===== src/rtl/run_scan_ctrl_if.sv =====
`default_nettype none
// ---------------------------------------------------------------------------
// run_scan_ctrl_if : word/result handshake and detector pins of run_scan_ctrl
// Revision: 1.0
// ---------------------------------------------------------------------------
interface run_scan_ctrl_if #(
   parameter int WIDTH = 8,
   parameter int CNT_W = $clog2(WIDTH + 1)
);
   logic             in_valid;
   logic             in_ready;
   logic [WIDTH-1:0] in_word;
   logic             abort;
   logic             det_rst;
   logic             det_data;
   logic             det_hit;
   logic             out_valid;
   logic             out_ready;
   logic [CNT_W-1:0] out_count;
   logic [CNT_W-1:0] out_first;
   logic             out_any;

   modport master (
      output in_valid, in_word, abort, det_hit, out_ready,
      input  in_ready, det_rst, det_data, out_valid, out_count, out_first, out_any
   );

   modport slave (
      input  in_valid, in_word, abort, det_hit, out_ready,
      output in_ready, det_rst, det_data, out_valid, out_count, out_first, out_any
   );
endinterface
`default_nettype wire


===== src/rtl/run_scan_ctrl.sv =====
`default_nettype none
// ---------------------------------------------------------------------------
// run_scan_ctrl : streams a word MSB-first into the run detector, counts hits
// Revision: 1.0
// ---------------------------------------------------------------------------
module run_scan_ctrl #(
   parameter int WIDTH = 8,
   parameter int CNT_W = $clog2(WIDTH + 1)
) (
   input  logic           clk,
   input  logic           rst,
   run_scan_ctrl_if.slave bus
);
   localparam logic [1:0] c_st_idle  = 2'd0;
   localparam logic [1:0] c_st_shift = 2'd1;
   localparam logic [1:0] c_st_drain = 2'd2;
   localparam logic [1:0] c_st_done  = 2'd3;

   localparam logic [CNT_W-1:0] c_last = CNT_W'(WIDTH - 1);
   localparam logic [CNT_W-1:0] c_one  = CNT_W'(1);

   logic [1:0]       r_state;
   logic [WIDTH-1:0] r_sreg;
   logic [CNT_W-1:0] r_k;
   logic [CNT_W-1:0] r_count;
   logic [CNT_W-1:0] r_first;
   logic             r_any;

   // Detector output trails its data by one cycle, so the hit seen at k is bit k-1.
   logic w_hit_valid;
   assign w_hit_valid = bus.det_hit && (r_k != '0);

   always_ff @(posedge clk or negedge rst) begin
      if (!rst) begin
         r_state <= c_st_idle;
         r_sreg  <= '0;
         r_k     <= '0;
         r_count <= '0;
         r_first <= '0;
         r_any   <= 1'b0;
      end else begin
         case (r_state)
            c_st_idle: begin
               if (bus.in_valid) begin
                  r_sreg  <= bus.in_word;
                  r_k     <= '0;
                  r_count <= '0;
                  r_first <= '0;
                  r_any   <= 1'b0;
                  r_state <= c_st_shift;
               end
            end
            c_st_shift, c_st_drain: begin
               if (bus.abort) begin
                  r_k     <= '0;
                  r_count <= '0;
                  r_first <= '0;
                  r_any   <= 1'b0;
                  r_state <= c_st_idle;
               end else begin
                  if (w_hit_valid) begin
                     r_count <= r_count + c_one;
                     if (!r_any) begin
                        r_first <= r_k - c_one;
                        r_any   <= 1'b1;
                     end
                  end
                  if (r_state == c_st_shift) begin
                     r_sreg <= {r_sreg[WIDTH-2:0], 1'b0};
                     r_k    <= r_k + c_one;
                     if (r_k == c_last) begin
                        r_state <= c_st_drain;
                     end
                  end else begin
                     r_state <= c_st_done;
                  end
               end
            end
            c_st_done: begin
               if (bus.out_ready) begin
                  r_state <= c_st_idle;
               end
            end
            default: r_state <= c_st_idle;
         endcase
      end
   end

   assign bus.in_ready  = (r_state == c_st_idle);
   assign bus.det_rst   = (r_state == c_st_idle) || (r_state == c_st_done);
   assign bus.det_data  = (r_state == c_st_shift) ? r_sreg[WIDTH-1] : 1'b0;
   assign bus.out_valid = (r_state == c_st_done);
   assign bus.out_count = r_count;
   assign bus.out_first = r_first;
   assign bus.out_any   = r_any;
endmodule
`default_nettype wire


===== src/flat_wrapper.sv =====
// flat-port wrapper written by rule: the top's interface ports become plain ports
module run_scan_ctrl_flat 
#(
   parameter int WIDTH = 8,
   parameter int CNT_W = $clog2(WIDTH + 1)
)
  (clk, rst, bus_in_valid, bus_in_word, bus_abort, bus_det_hit, bus_out_ready, bus_in_ready, bus_det_rst, bus_det_data, bus_out_valid, bus_out_count, bus_out_first, bus_out_any);
  run_scan_ctrl_if #(.WIDTH(WIDTH), .CNT_W(CNT_W)) bus_i ();
  input  logic clk;
  input  logic rst;
  input wire logic [$bits(bus_i.in_valid)-1:0] bus_in_valid;
  input wire logic [$bits(bus_i.in_word)-1:0] bus_in_word;
  input wire logic [$bits(bus_i.abort)-1:0] bus_abort;
  input wire logic [$bits(bus_i.det_hit)-1:0] bus_det_hit;
  input wire logic [$bits(bus_i.out_ready)-1:0] bus_out_ready;
  output wire logic [$bits(bus_i.in_ready)-1:0] bus_in_ready;
  output wire logic [$bits(bus_i.det_rst)-1:0] bus_det_rst;
  output wire logic [$bits(bus_i.det_data)-1:0] bus_det_data;
  output wire logic [$bits(bus_i.out_valid)-1:0] bus_out_valid;
  output wire logic [$bits(bus_i.out_count)-1:0] bus_out_count;
  output wire logic [$bits(bus_i.out_first)-1:0] bus_out_first;
  output wire logic [$bits(bus_i.out_any)-1:0] bus_out_any;
  assign bus_i.in_valid = bus_in_valid;
  assign bus_i.in_word = bus_in_word;
  assign bus_i.abort = bus_abort;
  assign bus_i.det_hit = bus_det_hit;
  assign bus_i.out_ready = bus_out_ready;
  assign bus_in_ready = bus_i.in_ready;
  assign bus_det_rst = bus_i.det_rst;
  assign bus_det_data = bus_i.det_data;
  assign bus_out_valid = bus_i.out_valid;
  assign bus_out_count = bus_i.out_count;
  assign bus_out_first = bus_i.out_first;
  assign bus_out_any = bus_i.out_any;
  run_scan_ctrl #(.WIDTH(WIDTH), .CNT_W(CNT_W)) u_core (.clk(clk), .rst(rst), .bus(bus_i));
endmodule

===== config.mk =====
export PLATFORM = ihp-sg13g2
export DESIGN_NAME = run_scan_ctrl_flat
export DESIGN_NICKNAME = d
export VERILOG_FILES = /design/src/rtl/run_scan_ctrl_if.sv /design/src/rtl/run_scan_ctrl.sv /design/src/flat_wrapper.sv
export SDC_FILE = /design/constraint.sdc
export NUM_CORES = 1
export LEC_CHECK = 0
export ABC_CLOCK_PERIOD_IN_PS = 1500
export BUFFER_PORTS_ARGS = -buffer_cell sg13g2_buf_2
export CORE_MARGIN = 20
export CORE_UTILIZATION = 35
export CTS_BUF_LIST = sg13g2_buf_4
export DETAILED_ROUTE_END_ITERATION = 10
export PLACE_DENSITY = 0.6
export SLEW_MARGIN = 20
export SYNTH_ARGS = -nofsm -noshare
export SYNTH_HDL_FRONTEND = slang
export SYNTH_SLANG_ARGS = --single-unit

===== constraint.sdc =====
create_clock -name clk -period 1.5 [get_ports clk]
set_input_delay 0.225 -clock clk [delete_from_list [all_inputs] [get_ports clk]]
set_output_delay 0.225 -clock clk [all_outputs]
set_load 0.005 [all_outputs]

==> results of run 1 <==
[layout by cell type, fill, tap and decap left out, drive strengths merged]
master,instances
xor2,2
o21ai,14
nand2,5
nand3,2
a21o,11
and3,1
nor2,1
nand4,2
nor2b,6
and2,3
and4,1
nor4,5
inv,9
nand2b,7
mux2,14
nor3,8
dfrbpq,23
buf,42
or4,1
a21oi,9
[per-stage QoR]
stage	hold slack (ns)	instance area [um2]
5_1_grt	0.188	2600
3_3_place_gp	0.288	2520
3_5_place_dp	0.292	2520
4_1_cts	0.193	2600
6_report	0.202	2600
2_1_floorplan	0.276	2320
[final timing paths]
kind,startpoint,endpoint,slack (ns),cells after the start
min in group asynchronous,rst,u_core.r_k[0],0.22,1
worst max-delay path,u_core.r_state[0],bus_det_rst,0.25,4
worst min register to register,u_core.bus.out_any,u_core.bus.out_any,0.30,2
max in group asynchronous,rst,u_core.bus.out_first[1],0.98,2
worst max register to register,u_core.r_k[1],u_core.bus.out_first[0],0.38,4
worst min-delay path,bus_in_word[0],u_core.r_sreg[0],0.20,3
[area by class of cell]
class                      count  area, um2
fill                         390       3530
sequential                    23       1130
multi-input combinational     92       1040
timing repair buffer          37        316
clock buffer                   5       72.6
inverter                       8       43.5
clock inverter                 1       5.44
[cell usage after synthesis]
cell type	count	area, um2
dfrbpq_1	23	1130
mux2_1	14	254
o21ai_1	14	127
a21o_1	11	140
a21oi_1	8	72.6
inv_1	8	43.5
nor3_1	8	72.6
nand2b_1	7	63.5
nor2b_1	6	54.4
buf_2	5	45.4
nor4_1	5	54.4
nand2_1	4	29.0
and2_1	3	27.2
nand3_1	2	18.1
nand4_1	2	21.8
xor2_1	2	29.0
a21oi_2	1	14.5
and3_1	1	12.7
and4_1	1	14.5
buf_1	1	7.26
buf_16	1	45.4
buf_4	1	14.5
nand2_2	1	10.9
nor2_1	1	7.26
or4_1	1	14.5
[sequential cells by signal (all words and copies together) (netlist names)]
register and count:
u_core.bus.out_first 4, u_core.r_sreg 8, u_core.r_state 2, u_core.bus.out_any 1, u_core.r_k 4, u_core.bus.out_count 4
[power by group]
group / switching [mW] / internal, mW / total, mW
combinational: 0.124 / 0.151 / 0.275
sequential: 0.0432 / 0.972 / 1.02
clock: 0.130 / 0.125 / 0.255
[worst min-delay path, cell delays in order]
cell,delay (ns)
buf_2,0.06
nand3_1,0.03
o21ai_1,0.04
[cells by family after synthesis]
kind of cell / after synthesis
XOR/XNOR: 2
AND/OR/NAND/NOR: 42
multiplexers: 14
AO/OA/AOI/OAI: 34
buffers and inverters: 16
flip-flops: 23
[layer usage]
metal,GRT usage [%],up-vias,share of wire [%]
Metal1,-,555,-
Metal4,0,0,1.6
Metal5,0,-,0
Metal3,5.81,16,40
Metal2,11.2,439,59
==> impl_metrics.env, run 1 <==
export IMPL_status="complete, no violations"
export IMPL_worst_path_largest_cell_delay_ns=0.24
export IMPL_dp_cells=160
export IMPL_yosys_area_share_xor_xnor_pct=1.25
export IMPL_drive_gt1_share_pct=19.9
export IMPL_nWellTaps=0
export IMPL_grt_ovfl_total=0
export IMPL_path_class="flop to output pin"
export IMPL_postCtsSetupBuffers=0
export IMPL_wl_metal2_um=2390
export IMPL_drt_iter0_drc=47
export IMPL_synth_comb_area_leader="simple AND/OR/NAND/NOR gates"
export IMPL_p_leak_nw=231
export IMPL_cp_top_family="buffers and inverters"
export IMPL_cts_buffers=5
export IMPL_clock_sinks=23
export IMPL_final_setup_tns_ns=0
export IMPL_hold_viol=0
export IMPL_synthSimpleGateAreaFrac_pct=17.3
export IMPL_synth_distinct_cells=25
export IMPL_cts_max_path_buffers=2
export IMPL_ir_drop_v=0.00284
export IMPL_hpwl_um=3180
export IMPL_place_congestion=0.463
export IMPL_dr_pass1_iters=4
export IMPL_diodes=0
export IMPL_crit_buf_inv=3
export IMPL_synth_mux_area_share_pct=10.9
export IMPL_clkTransAtPathRegs_ns=0.04
export IMPL_required_ns=1.27
export IMPL_via_count=1010
export IMPL_synthToLayoutAreaGrowth_pct=12.1
export IMPL_grt_first_pass_wirelength_um=6570
export IMPL_die_h_um=121
export IMPL_core_area_mm2=0.00613
export IMPL_grtUsageTotal_pct=4.09
export IMPL_cp_end_kind="output pin"
export IMPL_setup_viol=0
export IMPL_ios=27
export IMPL_ant_nets=0
export IMPL_syn_area_per_cell_um2=17.7
export IMPL_syn_cell_area_mm2=0.00232
export IMPL_post_cts_resized=0
export IMPL_rsz0062_at_grt="no"
export IMPL_drv_fanout=0
export IMPL_wl_metal3_um=1620
export IMPL_finClkSkew_ns=0.00579
export IMPL_power_density_mw_per_mm2=594
export IMPL_layoutNonFillerInstCount=166
export IMPL_cts_root_buf="buf_4"
export IMPL_arrival_ns=1.03
export IMPL_grt_max_degree=9
export IMPL_wirelength_um=4070
export IMPL_rows=20
export IMPL_syn_inst=131
export IMPL_layout_setup_ws_ns=0.249
export IMPL_nets=181
export IMPL_dieArea_mm2=0.0147
export IMPL_p_total_mw=1.55
export IMPL_post_drt_via_cell_ratio=6.08
export IMPL_min_period_over_period_pct=83.4
export IMPL_worst_setup_path_start_kind="flop"
export IMPL_ctsHtreeMaxLevel=2
export IMPL_slew_headroom_pct=88.7
export IMPL_io_buffer_count=26
export IMPL_period_minus_slack_ns=1.25
export IMPL_synth_compound_area_share_pct=15.2
export IMPL_critical_path_peak_fanout=8
export IMPL_hold_class="input pin to flop"
export IMPL_timing_fmax_mhz=800
export IMPL_ys_ff_latch=23
export IMPL_crit_chain="xor2_1 > buf_1 > inv_1 > buf_2"
export IMPL_slowest_stage="dfrbpq_1"
export IMPL_grt_pass1_vias=1063
export IMPL_antenna_found_initial=0
export IMPL_yosysWarningCount=1
export IMPL_synth_seq_area_share_pct=48.6
export IMPL_wire_per_inst_um=24.5
export IMPL_drc=0
export IMPL_final_util_pct=42.4
export IMPL_max_cap_violations=0
export IMPL_drv_slew=0
export IMPL_worst_slew_pin_transition_ns=0.284
export IMPL_fp_dieW_um=121
export IMPL_syn_nets=145
export IMPL_wl_metal4_um=65
export IMPL_ctsHoldBuffers=0
export IMPL_cts_tree="done"
export IMPL_insertion_delay_ns=0.19
export IMPL_place_ws_ns=0.323
export IMPL_initial_core_util_pct=37.8
No activity file was read; power rests on OpenSTA's default activity.
==> inputs of run 2 (changes only) <==
ABC_CLOCK_PERIOD_IN_PS = 1100   (was 1500)
PLACE_DENSITY = 0.62   (was 0.6)
clock period = 1.1 ns   (was 1.5 ns; I/O delays follow)
==> run 2 against run 1 <==
  * Register-to-register slack worse by 0.35 ns
  * Design area is 3.6% higher
  * Sequential power is 35% higher
  * Critical endpoint is now u_core.r_k[3]
  * Critical path depth is 2 higher
  * Sequential share of layout area is 1.4 points lower
  * Worst setup slack worse by 0.21 ns
  * Sequential cell count stayed put
  * Clock power is 39% higher
  * Combinational power is 47% higher
  * Global-route usage hardly changed
  * First-iteration DRC count is 23% higher
  * Via count is 9.3% higher
==> impl_metrics.env, run 2 (same netlist as run 1, synthesis figures left out) <==
export IMPL_max_cap_violations=0
export IMPL_place_congestion=0.494
export IMPL_r2r_slack_ns=0.03
export IMPL_cts_root_buf="buf_4"
export IMPL_grt_max_degree=9
export IMPL_regMostFlops="u_core.r_sreg"
export IMPL_crit_chain="buf_1 > buf_1 > nand3_1 > nand2b_1 > nor3_1 > a21o_1"
export IMPL_initial_core_util_pct=37.8
export IMPL_critical_path_peak_fanout=5
export IMPL_cts_buffers=5
export IMPL_timing_fmax_mhz=939
export IMPL_diodes=0
export IMPL_die_h_um=121
export IMPL_antenna_found_initial=0
export IMPL_drv_slew=0
export IMPL_worst_slew_pin_transition_ns=0.235
export IMPL_drive_gt1_share_pct=23.1
export IMPL_required_ns=1.18
export IMPL_ant_nets=0
export IMPL_insertion_delay_ns=0.19
export IMPL_period_minus_slack_ns=1.07
export IMPL_cp_end_kind="flop"
export IMPL_wl_metal2_um=2390
export IMPL_ir_drop_v=0.00646
export IMPL_rsz0062_at_grt="yes"
export IMPL_fillers=377
export IMPL_switching_share_pct=19.4
export IMPL_cts_tree="done"
export IMPL_drt_iter0_drc=58
export IMPL_worst_path_largest_cell_delay_ns=0.19
export IMPL_p_total_mw=2.14
export IMPL_post_drt_via_cell_ratio=6.38
export IMPL_layout_commonest_cell="buf_2"
export IMPL_p_leak_nw=227
export IMPL_wire_per_inst_um=24.2
export IMPL_fp_dieW_um=121
export IMPL_power_switching_uw=415
export IMPL_ios=27
export IMPL_finClkSkew_ns=0.00338
export IMPL_p_int_mw=1.72
export IMPL_slowest_stage="dfrbpq_1"
export IMPL_cts_max_path_buffers=2
export IMPL_clockPowerShare_pct=16.6
export IMPL_cp_common_cell="buf_1"
export IMPL_min_from="bus_in_word[0]"
export IMPL_hpwl_um=3240
export IMPL_power_density_mw_per_mm2=793
export IMPL_rows=20
export IMPL_wl_metal4_um=99
export IMPL_path_class="flop to flop"
export IMPL_wl_metal3_um=1700
export IMPL_min_period_over_period_pct=96.9
export IMPL_ctsHtreeMaxLevel=2
export IMPL_drc=0
export IMPL_dieArea_mm2=0.0147
export IMPL_core_area_mm2=0.00613
export IMPL_hold_viol=0
export IMPL_largest_reg_flops=8
export IMPL_grt_first_pass_wirelength_um=6570
export IMPL_setup_viol=0
export IMPL_status="complete, no violations"
export IMPL_hold_path_depth=3
export IMPL_clkTransAtPathRegs_ns=0.05
export IMPL_via_count=1104
export IMPL_nets=188
export IMPL_p_comb_share_pct=18.9
export IMPL_hold_end="u_core.r_sreg[0]"
export IMPL_seqPwrFrac_pct=64.5
export IMPL_arrival_ns=1.15
export IMPL_reg2reg_depth=6
export IMPL_dr_pass1_iters=4
export IMPL_layout_common_cells="buf_2, dfrbpq_1, buf_1, o21ai_1, mux2_1"
export IMPL_io_buffer_count=26
export IMPL_clock_sinks=23
export IMPL_synthToLayoutAreaGrowth_pct=16.1
export IMPL_fin_area_mm2=0.00269
export IMPL_r2r_start="u_core.r_k[0]"
export IMPL_drv_fanout=0
export IMPL_place_area_mm2=0.00257
export IMPL_hold_class="input pin to flop"
export IMPL_grt_pass1_vias=1113
export IMPL_grt_ovfl_total=0
export IMPL_nWellTaps=0
export IMPL_wirelength_um=4190
export IMPL_grtUsageTotal_pct=4.11
export IMPL_slew_headroom_pct=90.6
export IMPL_worst_setup_path_start_kind="flop"
export IMPL_r2r_end="u_core.r_k[3]"
## run 2: changes by cell type in the layout (fill, tap and decap cells not counted)
cell and delta:
buf_8 +1, dfrbpq_1 -2, buf_2 +1, buf_4 +1, dfrbpq_2 +2, nor4_1 -1, inv_1 -1, buf_1 +4
nor4_2 +1, inv_2 +1
## run 2: stage by stage
step / cells / hold WS (ns) / worst slack (ns) / setup TNS [ns] / util, %
after floorplan: 131 / 0.262 / 0.0764 / 0 / -
after global placement: 165 / 0.289 / 0.0934 / 0 / 41.8
after detailed placement: 165 / 0.291 / 0.0705 / 0 / 41.8
after CTS: 171 / 0.128 / 0.000878 / 0 / 43.2
after global routing: 173 / 0.146 / -0.0298 / -0.0301 / 43.9
final: 173 / 0.135 / 0.0346 / 0 / 43.9
## run 2: per-layer routing
layer | vias up | track usage (%) | share of wire (%)
Metal5 | - | 0 | 0.095
Metal2 | 512 | 10.5 | 57
Metal3 | 26 | 6.46 | 40
Metal1 | 564 | - | -
Metal4 | 2 | 0 | 2.4
## run 2: cell type report
cell class | count | area (um2) | share of cell area, %
multi-input cells | 92 | 1050 | 38.9
inverters | 8 | 45.4 | 1.68
flip-flops and latches | 23 | 1130 | 42.0
repair buffers | 44 | 392 | 14.5
clock buffers | 5 | 72.6 | 2.69
clock inverters | 1 | 5.44 | 0.202
## run 2: worst max-delay path: cells and delay by family, from the launching register on
kind | cells | cell delay, ns
DFF | 1 | 0.19
buffers and inverters | 2 | 0.27
and+or+nand+nor | 3 | 0.39
AOI/OAI and AO/OA | 1 | 0.11
## run 2: how the worst max path moves through the flow
| stage | startpoint | end | slack [ns] | cells after the start |
|---|---|---|---|---|
| finish | u_core.r_k[0] | u_core.r_k[3] | 0.03 | 6 |
| global route | u_core.r_k[0] | u_core.r_k[3] | -0.03 | 6 |
| CTS | u_core.r_state[1] | bus_det_rst | 0.0009 | 4 |
| detailed placement | u_core.r_k[1] | u_core.bus.out_first[3] | 0.07 | 4 |
| global placement | u_core.r_k[1] | u_core.bus.out_first[3] | 0.09 | 4 |
| floorplan | u_core.r_k[0] | u_core.bus.out_first[0] | 0.08 | 6 |
## run 2: repair_timing
action,CTS,global route
setup buffers,0,2
hold buffers,0,0
resized for setup,1,6
pin swaps,0,3
setup endpoints to repair,1,7
## run 2: power groups by stage
stage,clock [mW],sequential [mW],combinational [mW]
3_5_place_dp,0,1.39,0.387
3_3_place_gp,0,1.39,0.375
5_1_grt,0.395,1.39,0.446
6_report,0.355,1.38,0.404
2_1_floorplan,0,1.38,0.307
4_1_cts,0.372,1.38,0.393
==> inputs of run 3 (changes only) <==
CTS_BUF_LIST = sg13g2_buf_8   (was sg13g2_buf_4)
==> run 3 against run 2 <==
  * Highest routed layer is now Metal4
  * Clock power increased by 53%
  * Critical path type unchanged
  * Worst setup slack better by 0.032 ns
  * Critical endpoint is now u_core.bus.out_first[3]
  * Sequential cell count is the same
  * First-iteration DRC count down 1.7%
  * Count of clock-buffer cells in the layout did not move
  * Utilization grew 0.27 points
  * Critical path depth decreased by 2
==> impl_metrics.env, run 3 (same netlist as run 1, synthesis figures left out) <==
export IMPL_status="complete, no violations"
export IMPL_ant_nets=0
export IMPL_core_area_mm2=0.00613
export IMPL_finClkSkew_ns=0.00199
export IMPL_dr_pass1_iters=4
export IMPL_required_ns=1.12
export IMPL_ctsHtreeMaxLevel=2
export IMPL_wirelength_um=4090
export IMPL_hold_viol=0
export IMPL_layout_common_cells="buf_2, dfrbpq_1, buf_1, o21ai_1, mux2_1"
export IMPL_slew_headroom_pct=90.6
export IMPL_via_count=1094
export IMPL_ff_latch_area_mm2=0.00113
export IMPL_io_buffer_count=26
export IMPL_rows=20
export IMPL_fp_dieW_um=121
export IMPL_fillers=374
export IMPL_drt_iter0_drc=57
export IMPL_final_setup_tns_ns=0
export IMPL_nWellTaps=0
export IMPL_post_drt_via_cell_ratio=6.32
export IMPL_r2r_slack_ns=0.07
export IMPL_r2r_start="u_core.r_k[1]"
export IMPL_drive_gt1_share_pct=21.4
export IMPL_drc=0
export IMPL_min_period_over_period_pct=94.0
export IMPL_clkTransAtPathRegs_ns=0.03
export IMPL_cts_max_path_buffers=2
export IMPL_grt_pass1_vias=1132
export IMPL_grtUsageTotal_pct=4.09
export IMPL_max_cap_violations=0
export IMPL_insertion_delay_ns=0.14
export IMPL_multi_input_area_mm2=0.00104
export IMPL_arrival_ns=1.06
export IMPL_largest_reg_flops=8
export IMPL_regMostFlops="u_core.r_sreg"
export IMPL_ctsHoldBuffers=0
export IMPL_nets=188
export IMPL_die_h_um=121
export IMPL_hpwl_um=3240
export IMPL_antenna_found_initial=0
export IMPL_clock_sinks=23
export IMPL_timing_fmax_mhz=967
export IMPL_period_minus_slack_ns=1.03
export IMPL_drv_slew=0
export IMPL_cp_end_kind="flop"
export IMPL_place_ws_ns=0.0705
export IMPL_power_density_mw_per_mm2=855
export IMPL_layout_commonest_cell="buf_2"
export IMPL_grt_first_pass_wirelength_um=6600
export IMPL_dieArea_mm2=0.0147
export IMPL_drv_fanout=0
export IMPL_cts_tree="done"
export IMPL_layout_setup_ws_ns=0.0664
export IMPL_cts_buffers=5
export IMPL_hold_class="input pin to flop"
export IMPL_ir_drop_v=0.00650
export IMPL_rsz0062_at_grt="no"
export IMPL_min_from="bus_in_word[0]"
export IMPL_p_leak_nw=227
export IMPL_cts_root_buf="buf_8"
export IMPL_setup_viol=0
export IMPL_critical_path_peak_fanout=8
export IMPL_worst_slew_pin_transition_ns=0.236
export IMPL_grt_ovfl_total=0
export IMPL_grt_max_degree=9
export IMPL_worst_setup_path_start_kind="flop"
export IMPL_wire_per_inst_um=23.6
export IMPL_r2r_end="u_core.bus.out_first[3]"
export IMPL_path_class="flop to flop"
export IMPL_hold_end="u_core.r_sreg[0]"
export IMPL_reg2reg_depth=4
export IMPL_diodes=0
export IMPL_place_congestion=0.494
export IMPL_ios=27
export IMPL_hold_path_depth=3
export IMPL_synthToLayoutAreaGrowth_pct=16.8
export IMPL_initial_core_util_pct=37.8
run 3: final cells by class:
type,instances,area share [%]
Timing Repair Buffer,44,13.9
Sequential cell,23,41.6
Clock buffer,5,4.35
Clock inverter,1,0.201
Multi-Input combinational cell,92,38.3
Inverter,8,1.61
run 3: how the worst max path moves through the flow:
stage	end	startpoint	depth (start not counted)	slack (ns)
floorplan	u_core.bus.out_first[0]	u_core.r_k[0]	6	0.08
global placement	u_core.bus.out_first[3]	u_core.r_k[1]	4	0.09
detailed placement	u_core.bus.out_first[3]	u_core.r_k[1]	4	0.07
CTS	bus_det_rst	u_core.r_state[1]	4	0.04
global route	u_core.r_k[3]	u_core.r_k[0]	7	0.005
finish	u_core.bus.out_first[3]	u_core.r_k[1]	4	0.07
run 3: metal layers:
layer	global-route usage [%]	wire (um)	part of all wire, %	vias up
Metal1	-	-	-	564
Metal2	10.5	2350	57	510
Metal3	6.33	1640	40	20
Metal4	0.0984	99	2.4	0
Metal5	0	0	0	-
run 3: repair_timing:
action,in CTS,in global routing
setup buffers,0,2
resized for setup,0,2
endpoints found under the setup margin,0,6
run 3: per-stage QoR:
step / util (%) / area, um2 / hold WS, ns / cells / power [mW]
after detailed placement: 41.8 / 2570 / 0.291 / 165 / 1.78
after global routing: 44.2 / 2710 / 0.210 / 173 / 2.41
after CTS: 43.8 / 2690 / 0.187 / 171 / 2.33
after global placement: 41.8 / 2570 / 0.289 / 165 / 1.77
final: 44.2 / 2710 / 0.192 / 173 / 2.32
after floorplan: - / 2320 / 0.262 / 131 / 1.69
run 3: where the power goes:
group,switching [mW],internal (mW)
Clock,0.205,0.338
Sequential,0.0504,1.33
Combinational,0.176,0.217
Total,0.431,1.88
run 3: worst max-delay path, cell delays in order (launching register included):
cell and delay, ns:
dfrbpq_1 0.18, or4_1 0.30, nor2b_1 0.11, o21ai_1 0.17, a21o_1 0.15
